$ cat src/rtl/d_lock_sequencer.sv
// d_lock_sequencer: top-level control FSM for the electronic door lock.
// Collects keypad digits, checks them against a stored password, counts
// wrong attempts and drives the timer/LED datapath control lines.
// Optional feature: define MASTER_CODE_EN to also accept the all-nines
// master code in CHECK (default build: password comparator only).
module d_lock_sequencer #(
    parameter int unsigned          DIGITS      = 4,
    parameter logic [DIGITS*4-1:0]  PASSWORD    = 16'h1234,
    parameter int unsigned          MAX_ERR     = 3,
    parameter int unsigned          OPEN_CYCLES = 640000000,
    parameter int unsigned          LOCK_CYCLES = 1280000000
) (
    input  logic       clk_in,
    input  logic       reset,
    input  logic       key_valid,
    input  logic [3:0] key_val,
    input  logic       key_enter,
    input  logic       key_clear,
    input  logic       set_req,
    input  logic       door_closed,
    output logic       enb_lock,
    output logic       enb_cnt,
    output logic       disable_cnt,
    output logic       ignore,
    output logic       gen_stop,
    output logic [2:0] error_counter,
    output logic [2:0] state,
    output logic [2:0] digit_cnt
);

    localparam int unsigned CODE_W    = DIGITS * 4;
    localparam logic [2:0]  DIGITS_C  = 3'(DIGITS);
    localparam logic [2:0]  MAX_ERR_C = 3'(MAX_ERR);
    localparam logic [31:0] OPEN_LAST = 32'(OPEN_CYCLES - 1);
    localparam logic [31:0] LOCK_LAST = 32'(LOCK_CYCLES - 1);

    typedef enum logic [2:0] {
        S_IDLE    = 3'd0,
        S_ENTRY   = 3'd1,
        S_CHECK   = 3'd2,
        S_OPEN    = 3'd3,
        S_FAIL    = 3'd4,
        S_LOCKOUT = 3'd5,
        S_SET     = 3'd6
    } state_t;

    state_t              state_q;
    state_t              state_d;
    logic [CODE_W-1:0]   entry_q;
    logic [CODE_W-1:0]   password_q;
    logic [CODE_W-1:0]   entry_shift;
    logic [31:0]         timer_q;
    logic                digit_ok;
    logic                entry_full;
    logic                code_match;
    logic                open_done;
    logic                lock_done;

    assign state       = state_q;
    assign digit_ok    = key_valid && (key_val <= 4'd9);
    assign entry_full  = (digit_cnt == DIGITS_C);
    // Newest digit enters at the LSB so the first digit typed ends up in the MSB.
    assign entry_shift = {entry_q[CODE_W-5:0], key_val};
    // Door must be closed before the open interval may end; timer saturates meanwhile.
    assign open_done   = (timer_q == OPEN_LAST) && door_closed;
    assign lock_done   = (timer_q == LOCK_LAST);

`ifdef MASTER_CODE_EN
    localparam logic [CODE_W-1:0] MASTER_CODE = {DIGITS{4'h9}};
    assign code_match = entry_full && ((entry_q == password_q) || (entry_q == MASTER_CODE));
`else
    assign code_match = entry_full && (entry_q == password_q);
`endif

    // Next-state decode; clear beats enter beats digit, expiry beats set_req.
    always_comb begin
        // NOTE: default first so every path assigns state_d and no latch is inferred.
        state_d = state_q;
        case (state_q)
            S_IDLE:    if (digit_ok) state_d = S_ENTRY;
            S_ENTRY: begin
                if (key_clear)      state_d = S_IDLE;
                else if (key_enter) state_d = S_CHECK;
            end
            S_CHECK:   state_d = code_match ? S_OPEN : S_FAIL;
            S_FAIL:    state_d = (error_counter == MAX_ERR_C) ? S_LOCKOUT : S_IDLE;
            S_OPEN: begin
                if (open_done)    state_d = S_IDLE;
                else if (set_req) state_d = S_SET;
            end
            S_SET:     if (key_clear || key_enter) state_d = S_OPEN;
            S_LOCKOUT: if (lock_done) state_d = S_IDLE;
            default:   state_d = S_IDLE;
        endcase
    end

    // State, timer, entry, password and registered outputs (derived from next state).
    always_ff @(posedge clk_in) begin
        if (reset) begin
            // NOTE: non-blocking assignments so every register samples pre-edge values.
            state_q       <= S_IDLE;
            enb_lock      <= 1'b1;
            enb_cnt       <= 1'b0;
            disable_cnt   <= 1'b1;
            ignore        <= 1'b0;
            gen_stop      <= 1'b0;
            error_counter <= 3'd0;
            digit_cnt     <= 3'd0;
            entry_q       <= '0;
            password_q    <= PASSWORD;
            timer_q       <= 32'd0;
        end else begin
            state_q <= state_d;

            if (state_d != state_q)
                timer_q <= 32'd0;
            else if ((state_q == S_OPEN && timer_q != OPEN_LAST) || state_q == S_LOCKOUT)
                timer_q <= timer_q + 32'd1;

            gen_stop    <= (state_q == S_OPEN || state_q == S_LOCKOUT) && (state_d == S_IDLE);
            enb_lock    <= !(state_d == S_OPEN || state_d == S_SET);
            enb_cnt     <= (state_d == S_OPEN || state_d == S_LOCKOUT);
            disable_cnt <= (state_d == S_IDLE);
            ignore      <= (state_d == S_CHECK || state_d == S_FAIL || state_d == S_LOCKOUT);

            case (state_q)
                S_IDLE: begin
                    if (digit_ok) begin
                        entry_q   <= entry_shift;
                        digit_cnt <= 3'd1;
                    end
                end
                S_ENTRY, S_SET: begin
                    if (key_clear || (key_enter && state_q == S_SET)) begin
                        entry_q   <= '0;
                        digit_cnt <= 3'd0;
                    end else if (!key_enter && digit_ok && digit_cnt < DIGITS_C) begin
                        entry_q   <= entry_shift;
                        digit_cnt <= digit_cnt + 3'd1;
                    end
                end
                S_CHECK: begin
                    entry_q   <= '0;
                    digit_cnt <= 3'd0;
                end
                default: ;
            endcase

            if (state_q == S_CHECK)
                error_counter <= code_match ? 3'd0 : error_counter + 3'd1;
            else if (state_q == S_LOCKOUT && lock_done)
                error_counter <= 3'd0;

            if (state_q == S_SET && !key_clear && key_enter && entry_full)
                password_q <= entry_q;
        end
    end

endmodule

$ cat config.mk
export PLATFORM = asap7
export DESIGN_NAME = d_lock_sequencer
export DESIGN_NICKNAME = d
export VERILOG_FILES = /design/src/rtl/d_lock_sequencer.sv
export SDC_FILE = /design/constraint.sdc
export NUM_CORES = 1
export LEC_CHECK = 0
export BUFFER_PORTS_ARGS = -buffer_cell BUFx2_ASAP7_75t_R
export CORE_ASPECT_RATIO = 0.7
export CORE_MARGIN = 1
export CORE_UTILIZATION = 50
export CORNER = WC
export CTS_BUF_LIST = BUFx16f_ASAP7_75t_R
export CTS_CLUSTER_SIZE = 12
export DETAILED_ROUTE_END_ITERATION = 7
export PLACE_DENSITY = 0.69
export SYNTH_ARGS = -nofsm -noshare
export SYNTH_HDL_FRONTEND = slang
export SYNTH_SLANG_ARGS = --single-unit
$ cat constraint.sdc
# times in ps, capacitances in fF
create_clock -name clk_in -period 1090 [get_ports clk_in]
set_input_delay 54.5 -clock clk_in [delete_from_list [all_inputs] [get_ports clk_in]]
set_output_delay 54.5 -clock clk_in [all_outputs]
set_load 0.5 [all_outputs]
## Word-level counts from Yosys, hierarchy flattened

Cells that the tools add are included.

| word-level totals | value |
|---|---|
| register bits after elaboration | 78 |
| word-level logic and storage cells | 87 |
| input bits | 11 |
| output and inout bits | 14 |

| cells by class | value |
|---|---|
| reduce and logical (&&, ||, !) cells | 30 |
| muxes and demuxes | 21 |
| equal/unequal tests | 20 |
| order comparisons | 2 |
| add/sub/neg operators | 3 |

Operator list:

| operator | count |
|---|---|
| 16-bit 2-to-1 mux | 3 |
| 16-bit case mux with 3 select lines | 1 |
| 3-bit 2-to-1 mux | 15 |
| 32-bit by 1-bit adder with 32-bit output, second input constant | 1 |
| 32-bit by 30-bit == test with 1-bit output, second input constant | 1 |
| 32-bit by 31-bit == test with 1-bit output, second input constant | 1 |
| 32-bit by 30-bit != test with 1-bit output, second input constant | 1 |
| 3-bit == test, second input constant | 7 |
| 3-bit case mux with 7 select lines | 1 |
| 16-bit == test | 1 |
| 3-bit by 2-bit == test with 1-bit output, second input constant | 5 |
| 1-bit logical AND | 12 |
| 3-bit case mux with 3 select lines | 1 |
| 1-bit logical OR | 8 |
| 3-bit by 1-bit adder with 3-bit output, second input constant | 2 |
| 3-bit zero test | 2 |
| 4-bit <= comparator, second input constant | 1 |
| 2-bit OR reduction | 2 |
| 3-bit by 1-bit == test with 1-bit output, second input constant | 1 |
| 1-bit zero test | 3 |
| 3-bit less-than comparator, second input constant | 1 |
| 3-bit != test | 1 |
| 3-bit != test, second input constant | 1 |
| 3-bit AND reduction | 1 |
| other kinds (3) | 3 |

## Logic depth before layout (Yosys ltp)

Gate-level depths: netlist of the first run.

| depth | value |
|---|---|
| depth after elaboration | 7 |
| gate-level depth with buffers | 11 |
| mapped depth without buffers | 7 |

## Least setup slack after synthesis of the first run

Ideal clock, no wire load.

| timing path | value |
|---|---|
| path type | register to register |
| start | register timer_q[10] |
| end | register timer_q[31] |
| library setup time | 29.4 ps |
| path slack | 499.5 ps |
| arrival time | 561.1 ps |
| stages on the path, launching flop included | 8 |
| period minus slack after synthesis | 590.5 ps |
| path buffers | 0 |
| path through | DFFHQNx1 OR5x2 OR4x2 AO211x2 OR4x1 OR4x1 XOR2x2 AND3x1 |

| on the way | value |
|---|---|
| cells in the longest elaborated chain, start to end | 6 |
| elaborated cells on any way between the ends | 12 |

Ends and longest elaborated chain:

| what | RTL line | text |
|---|---|---|
| start: declaration | 52 | `logic [31:0] timer_q;` |
| start signal: assignment | 118 | `timer_q <= timer_q + 32'd1;` |
| 32-bit by 30-bit == test with 1-bit output | 65 | `assign open_done = (timer_q == OPEN_LAST) && door_closed;` |
| 1-bit logical AND | 65 |  |
| 3-bit 2-to-1 mux | 88 | `if (open_done) state_d = S_IDLE;` |
| 3-bit case mux with 7 select lines | 79 | `case (state_q)` |
| 3-bit != test | 115 | `if (state_d != state_q)` |
| 2-bit OR reduction (no source line) | n/a |  |

Parallel ways exist; a longest one is shown, timed or not.
A chain may end at the register's enable or synchronous reset.

## Final worst setup path of the first run

| timing path | value |
|---|---|
| start | register timer_q[10] |
| end | register timer_q[22] |

Same word-level chain as after synthesis.

==> results of run 1 <==
## worst max-delay path: stages (launching register included)
cell      delay (ps)
DFFHQNx1          95
OR5x2            107
OR4x2             89
OR4x1             72
AOI21x1           23
AND4x2            64
XNOR2x2          112
AND4x2            84
## cells in the final DEF, fill, tap and decap left out
cell / n
AND2x2: 6
OR5x1: 1
AND4x1: 4
INVx1: 47
OR5x2: 3
OR3x1: 37
AND3x1: 22
XOR2x2: 23
OA211x2: 15
OA22x2: 1
AOI211x1: 4
DFFHQNx1: 78
INVx3: 2
AND5x1: 5
OR4x1: 15
OR4x2: 6
OR2x2: 5
AO221x1: 2
XNOR2x2: 9
AOI21x1: 7
NAND2x1: 36
BUFx16f: 9
NOR2x1: 26
AO211x2: 1
OA21x2: 27
AO21x1: 20
AOI221x1: 1
OR2x4: 4
AND4x2: 17
BUFx2: 26
INVx2: 6
OA31x2: 1
OAI21x1: 10
NOR3x1: 2
## flip-flops by register name, indices dropped and copies added, names as in the netlist
signal         cells
digit_cnt          3
disable_cnt        1
enb_cnt            1
enb_lock           1
entry_q           16
error_counter      3
gen_stop           1
ignore             1
password_q        16
state              3
timer_q           32
## layout make-up
cell class              count  area [µm²]
fillers                   606        56.2
multi-input cells         310        33.2
flip-flops and latches     78        22.7
clock buffers               9        2.89
inverters                  48        2.13
well taps                  68        1.98
repair buffers             26        1.90
clock inverters             7       0.423
## cell families after synthesis
| kind of cell | count (synthesis) | share of synthesized area [%] |
|---|---|---|
| AOI/OAI and AO/OA | 89 | 16.2 |
| xor gates and xnor gates | 32 | 8.29 |
| buffers and inverters | 88 | 9.57 |
| DFF | 78 | 36.8 |
| and+or+nand+nor | 189 | 29.2 |
## per-layer routing
layer / global-route usage (%) / wire length (µm)
M7: 0 / 0
M6: 0 / 0
M5: 1.78 / 16
M4: 2.78 / 98
M3: 13.2 / 450
M2: 21.0 / 498
## power by group
group | internal (mW) | switching, mW | leakage [nW]
registers | 0.0689 | 0.00148 | 203
clock network | 0.0456 | 0.0276 | 69.0
logic | 0.00519 | 0.00789 | 608
total | 0.120 | 0.0370 | 879
## path summary, 6_finish.rpt
| kind | start | to | slack, ps | cells past startpoint |
|---|---|---|---|---|
| setup / recovery | timer_q[10]$_SDFFE_PP0P_ | timer_q[22]$_SDFFE_PP0P_ | 409 | 7 |
| hold / removal | key_val[1] | entry_q[1]$_SDFFE_PP0P_ | 61 | 5 |
| setup reg to reg | timer_q[10]$_SDFFE_PP0P_ | timer_q[22]$_SDFFE_PP0P_ | 409 | 7 |
| hold reg to reg | timer_q[12]$_SDFFE_PP0P_ | timer_q[12]$_SDFFE_PP0P_ | 101 | 2 |
## stage by stage
stage / cell area [µm²] / power, mW / cells / util, % / worst slack, ps
2_1_floorplan: 61.9 / 0.0854 / 476 / - / 499
3_3_place_gp: 62.0 / 0.0858 / 530 / 51.0 / 431
3_5_place_dp: 62.0 / 0.0859 / 530 / 51.0 / 417
4_1_cts: 65.3 / 0.158 / 546 / 53.7 / 417
5_1_grt: 65.3 / 0.161 / 546 / 53.7 / 397
6_report: 65.3 / 0.158 / 546 / 53.7 / 409
==> reports/qor.txt, run 1 <==
Outcome: completed
HPWL after DPL: 743 µm
Largest net degree at the start of global routing: 33
Wirelength per Cell: 1.95 µm
Cell with the most instances after synthesis: DFFHQNx1
Diode count: 0
Synthesized flop and latch total: 78
WP data required: 1132 ps
Synth Warn #: 1
Post-synthesis sequential area ratio: 36.8%
Synth cell types: 36
Die Y: 11.3 µm
DIE AREA: 173 µm²
CTS H-tree lvls: 3
Setup violators final: 0
CTS Buf Count: 9
P&R area growth vs syn: 5.49%
Setup bufs post-CTS: 0
Vias in the first global route: 3669
Leak: 879 nW
Global placer's final weighted congestion: 0.539
Max Freq: 1470 MHz
Hold Buf Count CTS: 0
RSZ-0062 raised after global routing: false
Mapped Nets: 487
1st-iter DRT viols: 77
Die width: 15.3 µm
Rows: 34
Top post-synthesis cells by area: DFFHQNx1, XOR2x2, OR3x1, NAND2x1, OA21x2
Nets: 484
Hold Crit Class: in -> reg
Starting density of the core: 50.9%
Deepest clock path buffer count: 2
Post-synth top cells: DFFHQNx1, INVx1, OR3x1
Ys flop type: DFFHQNx1
Slew Limit Fails: 0
Post-synthesis cell count: 476
Core area: 121 µm²
Share of cells above drive strength 1: 33.7%
Min Tclk post-route: 681 ps
Global route overflow: 0
Clock root buffer master: BUFx16f
Synthesized area per cell: 0.130 µm²
Post-synthesis cell area: 61.9 µm²
Cell taking the most area after synthesis: DFFHQNx1
Hold Vio Cnt, Final: 0
Vias: 4043
Num ports: 25
Total GRT Usage: 7.88%
Clock slew at reported path FFs: 16 ps
Vias per cell: 7.40
Clk sink count: 78
Crit-path max FO: 32
DR DRC count: 0
Worst Skew: 4.77 ps
Fin crit share: 62.4%
FFs w/ async S/R, synth: 0%
Setup CP Type: reg -> reg
Area share of the largest cell type after synthesis: 36.8%
Setup TNS Final: 0 ps
Critical Path Sink Type: flop
Max_slew headroom: 30.0%
Worst vdd ir: 0.995 mV
Max-Cap Viols: 0
IO Port Bufs: 24
Worst-Margin Slew: 224 ps
Drt pass-1 iters: 4
CTS tree: built
Crit path DAT: 723 ps
Hold_ws: 61.3 ps
Critical path startpoint category: flop
Power per Cell Area: 2410 nW/µm²
First-pass GRT wire length: 1.75 mm
Gates resized, CTS repair: 0
Routed wire length: 1.06 mm
Post-route ant nets: 0
Clock latency on the worst-skew pair: 65 ps
(Power assumes the default switching activity.)
==> inputs of run 2 (changes only) <==
--- a/config.mk
+++ b/config.mk
@@ -5,6 +5,7 @@
 export SDC_FILE = /design/constraint.sdc
 export NUM_CORES = 1
 export LEC_CHECK = 0
+export ABC_AREA = 1
 export BUFFER_PORTS_ARGS = -buffer_cell BUFx2_ASAP7_75t_R
 export CORE_ASPECT_RATIO = 0.7
 export CORE_MARGIN = 1
@@ -13,7 +14,7 @@
 export CTS_BUF_LIST = BUFx16f_ASAP7_75t_R
 export CTS_CLUSTER_SIZE = 12
 export DETAILED_ROUTE_END_ITERATION = 7
-export PLACE_DENSITY = 0.69
+export PLACE_DENSITY = 0.71
 export SYNTH_ARGS = -nofsm -noshare
 export SYNTH_HDL_FRONTEND = slang
 export SYNTH_SLANG_ARGS = --single-unit
==> constraint.sdc (replaced) <==
# times in ps, capacitances in fF
create_clock -name clk_in -period 590 [get_ports clk_in]
set_input_delay 29.5 -clock clk_in [delete_from_list [all_inputs] [get_ports clk_in]]
set_output_delay 29.5 -clock clk_in [all_outputs]
set_load 0.5 [all_outputs]
==> reports/qor.txt, run 2 <==
Nets: 655 (+35%)
Post-synthesis sequential area ratio: 27.5% (-9.3 points)
Placed insts: 711 (+34%)
Non-Filler Instances: 727 (+33%)
Synth Warn #: 1 (unchanged)
Hold endpoint: entry_q[0]$_SDFFE_PP0P_
Fin crit share: 94.4% (+32 points)
Max stage delay on crit path: 101 ps (-12 ps)
Num ports: 25 (unchanged)
RSZ-0062 raised after global routing: false
Clock slew at reported path FFs: 18 ps (+3 ps)
Max_slew headroom: 44.5% (+14 points)
Deepest clock path buffer count: 2 (unchanged)
Vias per cell: 6.75 (-8.8%)
Critical Path Sink Type: flop
Post-synth top cells: NAND2x1, DFFHQNx1, INVx1
Core area: 161 µm² (+33%)
Register area: 22.7 µm² (unchanged)
1st-iter DRT viols: 149 (+94%)
Worst hold start: key_val[0]
Min Tclk post-route: 557 ps (-124 ps)
Die width: 17.4 µm (+14%)
Setup CP Type: reg -> reg
Vias: 4907 (+21%)
Share of cells above drive strength 1: 35.3% (+1.6 points)
Setup violators final: 0 (unchanged)
Starting density of the core: 51.2% (+0.26 points)
Fillers: 780 (+29%)
Crit-path max FO: 10 (-69%)
Vias in the first global route: 4530 (+23%)
FFs w/ async S/R, synth: 0% (unchanged)
Rows: 39 (+15%)
Post-synthesis cell count: 619 (+30%)
Post-synthesis cell area: 82.7 µm² (+34%)
Critical path startpoint category: flop
Wirelength per Cell: 1.83 µm (-6.3%)
Global route overflow: 0 (unchanged)
Ys flop type: DFFHQNx1
Total GRT Usage: 7.56% (-0.32 points)
Dpl cell area: 84.8 µm² (+37%)
CTS Buf Count: 9 (unchanged)
Top post-synthesis cells by area: DFFHQNx1, NOR3x2, NAND2x1, XOR2x2, NOR2x1
Outcome: completed
Most flops, register: timer_q
Hold path depth: 3 (-2)
Power per Cell Area: 3810 nW/µm² (+58%)
Biggest regs: timer_q x32, entry_q x16, password_q x16
Setup TNS Final: 0 ps (unchanged)
WP data required: 643 ps (-489 ps)
Hold Vio Cnt, Final: 0 (unchanged)
Cell mode on critical path: NAND2x2
Diode count: 0 (unchanged)
Largest net degree at the start of global routing: 33 (unchanged)
Worst vdd ir: 1.85 mV (+86%)
Most frequent cells in the layout: NAND2x1, DFFHQNx1, INVx1
P&R area growth vs syn: 7.69%
HPWL after DPL: 1.00 mm (+35%)
Critical path's slowest cell: DFFHQNx1
Reg2reg start: timer_q[0]$_SDFFE_PP0P_
Synth cell types: 34 (-5.6%)
Leak: 1110 nW (+27%)
Worst Skew: 6.91 ps (+2.14 ps)
DR DRC count: 0 (unchanged)
FF-to-FF End: timer_q[26]$_SDFFE_PP0P_
IO Port Bufs: 24 (unchanged)
Max reg flops: 32 (unchanged)
Drt pass-1 iters: 3 (-1)
Worst-Margin Slew: 178 ps (-46.3 ps)
CP top delay family: simple AND/OR/NAND/NOR gates
Area share of the largest cell type after synthesis: 27.5% (-9.3 points)
Critical path startpoint: timer_q[0]$_SDFFE_PP0P_
Cell with the most instances after synthesis: NAND2x1
Cell taking the most area after synthesis: DFFHQNx1
Footprint of the multi-input gates: 52.0 µm² (+57%)
CP bufs+invs: 2 (+2)
CTS tree: built
First-pass GRT wire length: 2.18 mm (+25%)
Post-route cell area: 89.1 µm² (+36%)
Mapped Nets: 630 (+29%)
Global placer's final weighted congestion: 0.577 (+7.0%)
Max Freq: 1800 MHz (+22%)
Clock root buffer master: BUFx16f
Clock latency on the worst-skew pair: 68 ps (+3 ps)
CTS H-tree lvls: 3 (unchanged)
Most common cell after layout, fill and taps aside: NAND2x1
DIE AREA: 222 µm² (+28%)
Hold Crit Class: in -> reg
Routed wire length: 1.33 mm (+25%)
Clk sink count: 78 (unchanged)
Crit path DAT: 610 ps (-113 ps)
CP cell instances: NOR2x2 > NAND2x2 > NOR2x2 > NAND2x2 > NOR3x2 > NAND2x2 > NAND2x2 > INVx1 > OAI21x1 > NAND2x2 > BUFx6f > NOR3x1
Synthesized area per cell: 0.134 µm² (+2.8%)
Final core utilization: 55.1% (+1.4 points)
Max-Cap Viols: 0 (unchanged)
Reg2Reg Setup Slack: 33 ps (-376 ps)
Die Y: 12.8 µm (+13%)
Post-route ant nets: 0 (unchanged)
R2R depth: 12 (+5)
Slew Limit Fails: 0 (unchanged)
Synthesized flop and latch total: 78 (unchanged)
-- run 2: changes by cell type after synthesis, sizes merged, moves of 19 or more --
cell,previous run,this run
NAND2,36,100
NOR3,2,44
INV,48,81
NOR2,26,58
OR3,37,5
OR4,21,2
-- run 2: logic make-up (layout without fill, tap and decap cells) --
kind of cell    Yosys count  count (layout)  synth area share (%)
compound gates          107             107                  15.0
flops                    78              78                  27.5
buf+inv                 117             147                  9.57
xor+xnor                 44              44                  8.53
simple gates            273             273                  39.4
-- run 2: cell type report --
type / instances / area share (%)
sequential: 78 / 25.5
clock inverter: 6 / 1.15
clock buffer: 10 / 3.60
timing repair buffer: 50 / 4.55
tap: 78 / 2.55
multi-input combinational: 424 / 58.4
inverter: 81 / 4.17
-- run 2: tightest hold or removal path: stages --
cell    delay, ps
BUFx2          23
AO21x1         29
AND3x1         22
-- run 2: metal layers --
layer / vias up / global-route usage (%) / wire length (µm)
M1: 1991 / - / -
M2: 2692 / 20.1 / 632
M3: 200 / 12.9 / 570
M4: 24 / 2.25 / 101
M5: 0 / 1.94 / 22
M6: 0 / 0 / 0
M7: - / 0 / 0
-- run 2: power breakdown --
part	leakage, nW	internal, mW	switching (mW)	total (mW)
clock	80.6	0.0958	0.0586	0.155
sequential	206	0.131	0.00543	0.136
combinational	827	0.0184	0.0288	0.0480
-- run 2: repair_timing --
action	4_1_cts	5_1_grt
hold buffers	0	0
endpoints found under the hold margin	0	0
gates resized for setup	0	1
setup buffers	0	0
setup endpoints to repair	0	1
-- run 2: through the flow --
stage	hold slack, ps	worst slack (ps)	power [mW]
after global routing	15.2	11.4	0.348
after CTS	14.4	27.9	0.341
final	16.1	33.3	0.339
after global placement	89.4	52.2	0.187
after detailed placement	89.6	35.8	0.188
after floorplan	58.7	76.4	0.185
-- run 2: worst max-delay path by stage --
stage / end / slack, ps / cells past startpoint
global route: timer_q[27]$_SDFFE_PP0P_ / 11 / 12
detailed placement: timer_q[27]$_SDFFE_PP0P_ / 36 / 12
floorplan: timer_q[0]$_SDFFE_PP0P_ / 76 / 11
CTS: timer_q[27]$_SDFFE_PP0P_ / 28 / 12
finish: timer_q[26]$_SDFFE_PP0P_ / 33 / 12
global placement: timer_q[27]$_SDFFE_PP0P_ / 52 / 12
==> inputs of run 3 (changes only) <==
==> constraint.sdc (replaced) <==
# times in ps, capacitances in fF
create_clock -name clk_in -period 590 [get_ports clk_in]
set_input_delay 88.5 -clock clk_in [delete_from_list [all_inputs] [get_ports clk_in]]
set_output_delay 88.5 -clock clk_in [all_outputs]
set_load 0.5 [all_outputs]
==> reports/qor.txt, run 3 (synthesis gave the netlist of run 2 again) <==
Outcome: completed
P&R area growth vs syn: 6.65%
Leak: 1100 nW (-0.76%)
Vias in the first global route: 4468 (-1.4%)
Deepest clock path buffer count: 2 (unchanged)
Clk sink count: 78 (unchanged)
DR DRC count: 0 (unchanged)
Wirelength per Cell: 1.84 µm (+0.55%)
Slew Limit Fails: 0 (unchanged)
Worst-Margin Slew: 171 ps (-6.70 ps)
DIE AREA: 222 µm² (unchanged)
Crit path DAT: 615 ps (+5 ps)
Most common cell after layout, fill and taps aside: NAND2x1
CP top delay family: simple AND/OR/NAND/NOR gates
Post-route ant nets: 0 (unchanged)
CTS Buf Count: 9 (unchanged)
Vias: 4862 (-0.92%)
Hold Vio Cnt, Final: 0 (unchanged)
Worst Skew: 6.12 ps (-0.790 ps)
CTS tree: built
CP bufs+invs: 2 (unchanged)
Starting density of the core: 51.2% (unchanged)
Global route overflow: 0 (unchanged)
Max_slew headroom: 46.6% (+2.1 points)
Setup TNS Final: 0 ps (unchanged)
Register area: 22.7 µm² (unchanged)
Vias per cell: 6.72 (-0.37%)
Fin crit share: 95.2% (+0.81 points)
Dpl cell area: 84.4 µm² (-0.50%)
WP data required: 643 ps (about the same)
WL M2: 660 µm (+4.4%)
Max-Cap Viols: 0 (unchanged)
Hold Buf Count CTS: 0 (unchanged)
Footprint of the multi-input gates: 52.0 µm² (unchanged)
Hold Crit Class: in -> reg
Largest net degree at the start of global routing: 28 (-15%)
Post-route cell area: 88.2 µm² (-0.97%)
Total GRT Usage: 7.60% (+0.045 points)
Most flops, register: timer_q
Clock latency on the worst-skew pair: 67 ps (about the same)
Setup violators final: 0 (unchanged)
DR WL M4: 87 µm (-14%)
Nets: 651 (-0.61%)
Diode count: 0 (unchanged)
Num ports: 25 (unchanged)
RSZ-0062 raised after global routing: false
Fillers: 828 (+6.2%)
Critical path startpoint category: flop
Critical path's slowest cell: DFFHQNx1
Rows: 39 (unchanged)
Worst vdd ir: 1.69 mV (-8.7%)
Worst Slack Setup Final: 28.5 ps (-4.81 ps)
Crit-path max FO: 7 (-3)
Die width: 17.4 µm (unchanged)
Routed wire length: 1.33 mm (unchanged)
Max reg flops: 32 (unchanged)
Most frequent cells in the layout: NAND2x1, DFFHQNx1, INVx1
Global placer's final weighted congestion: 0.599 (+4.0%)
Max Freq: 1780 MHz (-0.86%)
Post-Place Worst Slack: 31.2 ps (-4.62 ps)
Drt pass-1 iters: 4 (+1)
HPWL after DPL: 1.01 mm (+0.25%)
1st-iter DRT viols: 105 (-30%)
Routed wl M3: 567 µm (-0.53%)
Max stage delay on crit path: 101 ps (about the same)
Power per Cell Area: 3790 nW/µm² (-0.34%)
Cell mode on critical path: NAND2x2
Critical Path Sink Type: flop
CTS H-tree lvls: 3 (unchanged)
Biggest regs: timer_q x32, entry_q x16, password_q x16
Setup CP Type: reg -> reg
Min Tclk post-route: 562 ps (+4.81 ps)
IO Port Bufs: 24 (unchanged)
Clock root buffer master: BUFx16f
Core area: 161 µm² (unchanged)
CP cell instances: NOR2x2 > NAND2x2 > NOR2x2 > NAND2x2 > NOR3x2 > NAND2x2 > NAND2x2 > INVx1 > OAI21x1 > NAND2x2 > BUFx3 > NOR3x2
First-pass GRT wire length: 2.19 mm (+0.18%)
Share of cells above drive strength 1: 34.9% (-0.40 points)
Clock slew at reported path FFs: 18 ps (about the same)
Die Y: 12.8 µm (unchanged)
==> run 3: metrics by stage <==
stage                     util (%)  cells  hold WS [ps]  power (mW)
after floorplan                  -    619          90.8       0.185
after global routing          54.6    723          74.0       0.343
after global placement        52.3    707          93.8       0.186
after detailed placement      52.3    707          95.1       0.187
final                         54.6    723          75.5       0.335
after CTS                     54.6    723          73.8       0.337
==> run 3: repair_timing <==
action	in CTS	in global routing
gates resized for setup	0	3
endpoints found under the setup margin	0	14
setup buffers	0	0
hold endpoints to repair	0	0
==> run 3: report_power, final <==
| part | leakage (nW) | switching, mW | internal [mW] |
|---|---|---|---|
| Sequential | 206 | 0.00550 | 0.131 |
| Clock | 79.2 | 0.0559 | 0.0949 |
| Combinational | 820 | 0.0284 | 0.0179 |
| Total | 1100 | 0.0898 | 0.244 |
==> run 3: area by class of cell <==
class / count / share of cell area [%]
Clock inverter: 6 / 0.595
Timing Repair Buffer: 46 / 4.18
Inverter: 81 / 4.22
Tap cell: 78 / 2.58
Sequential cell: 78 / 25.8
Clock buffer: 10 / 3.64
Multi-Input combinational cell: 424 / 59.0
==> run 3: worst min-delay path: stages <==
cell,delay [ps]
BUFx2,23
AO21x1,29
AND3x1,22
==> run 3: final timing paths <==
path / from / end / slack (ps) / cells past startpoint
worst min register to register: entry_q[13]$_SDFFE_PP0P_ / entry_q[13]$_SDFFE_PP0P_ / 96 / 1
worst max-delay path: timer_q[0]$_SDFFE_PP0P_ / timer_q[31]$_SDFFE_PP0P_ / 28 / 12
worst min-delay path: key_val[0] / entry_q[0]$_SDFFE_PP0P_ / 75 / 3
worst max register to register: timer_q[0]$_SDFFE_PP0P_ / timer_q[31]$_SDFFE_PP0P_ / 28 / 12
==> run 3: metal layers <==
layer / share of wire (%) / GRT usage (%)
M2: 50 / 21.1
M3: 43 / 12.6
M4: 6.6 / 2.48
M5: 0.98 / 1.22
M6: 0 / 0
M7: 0 / 0
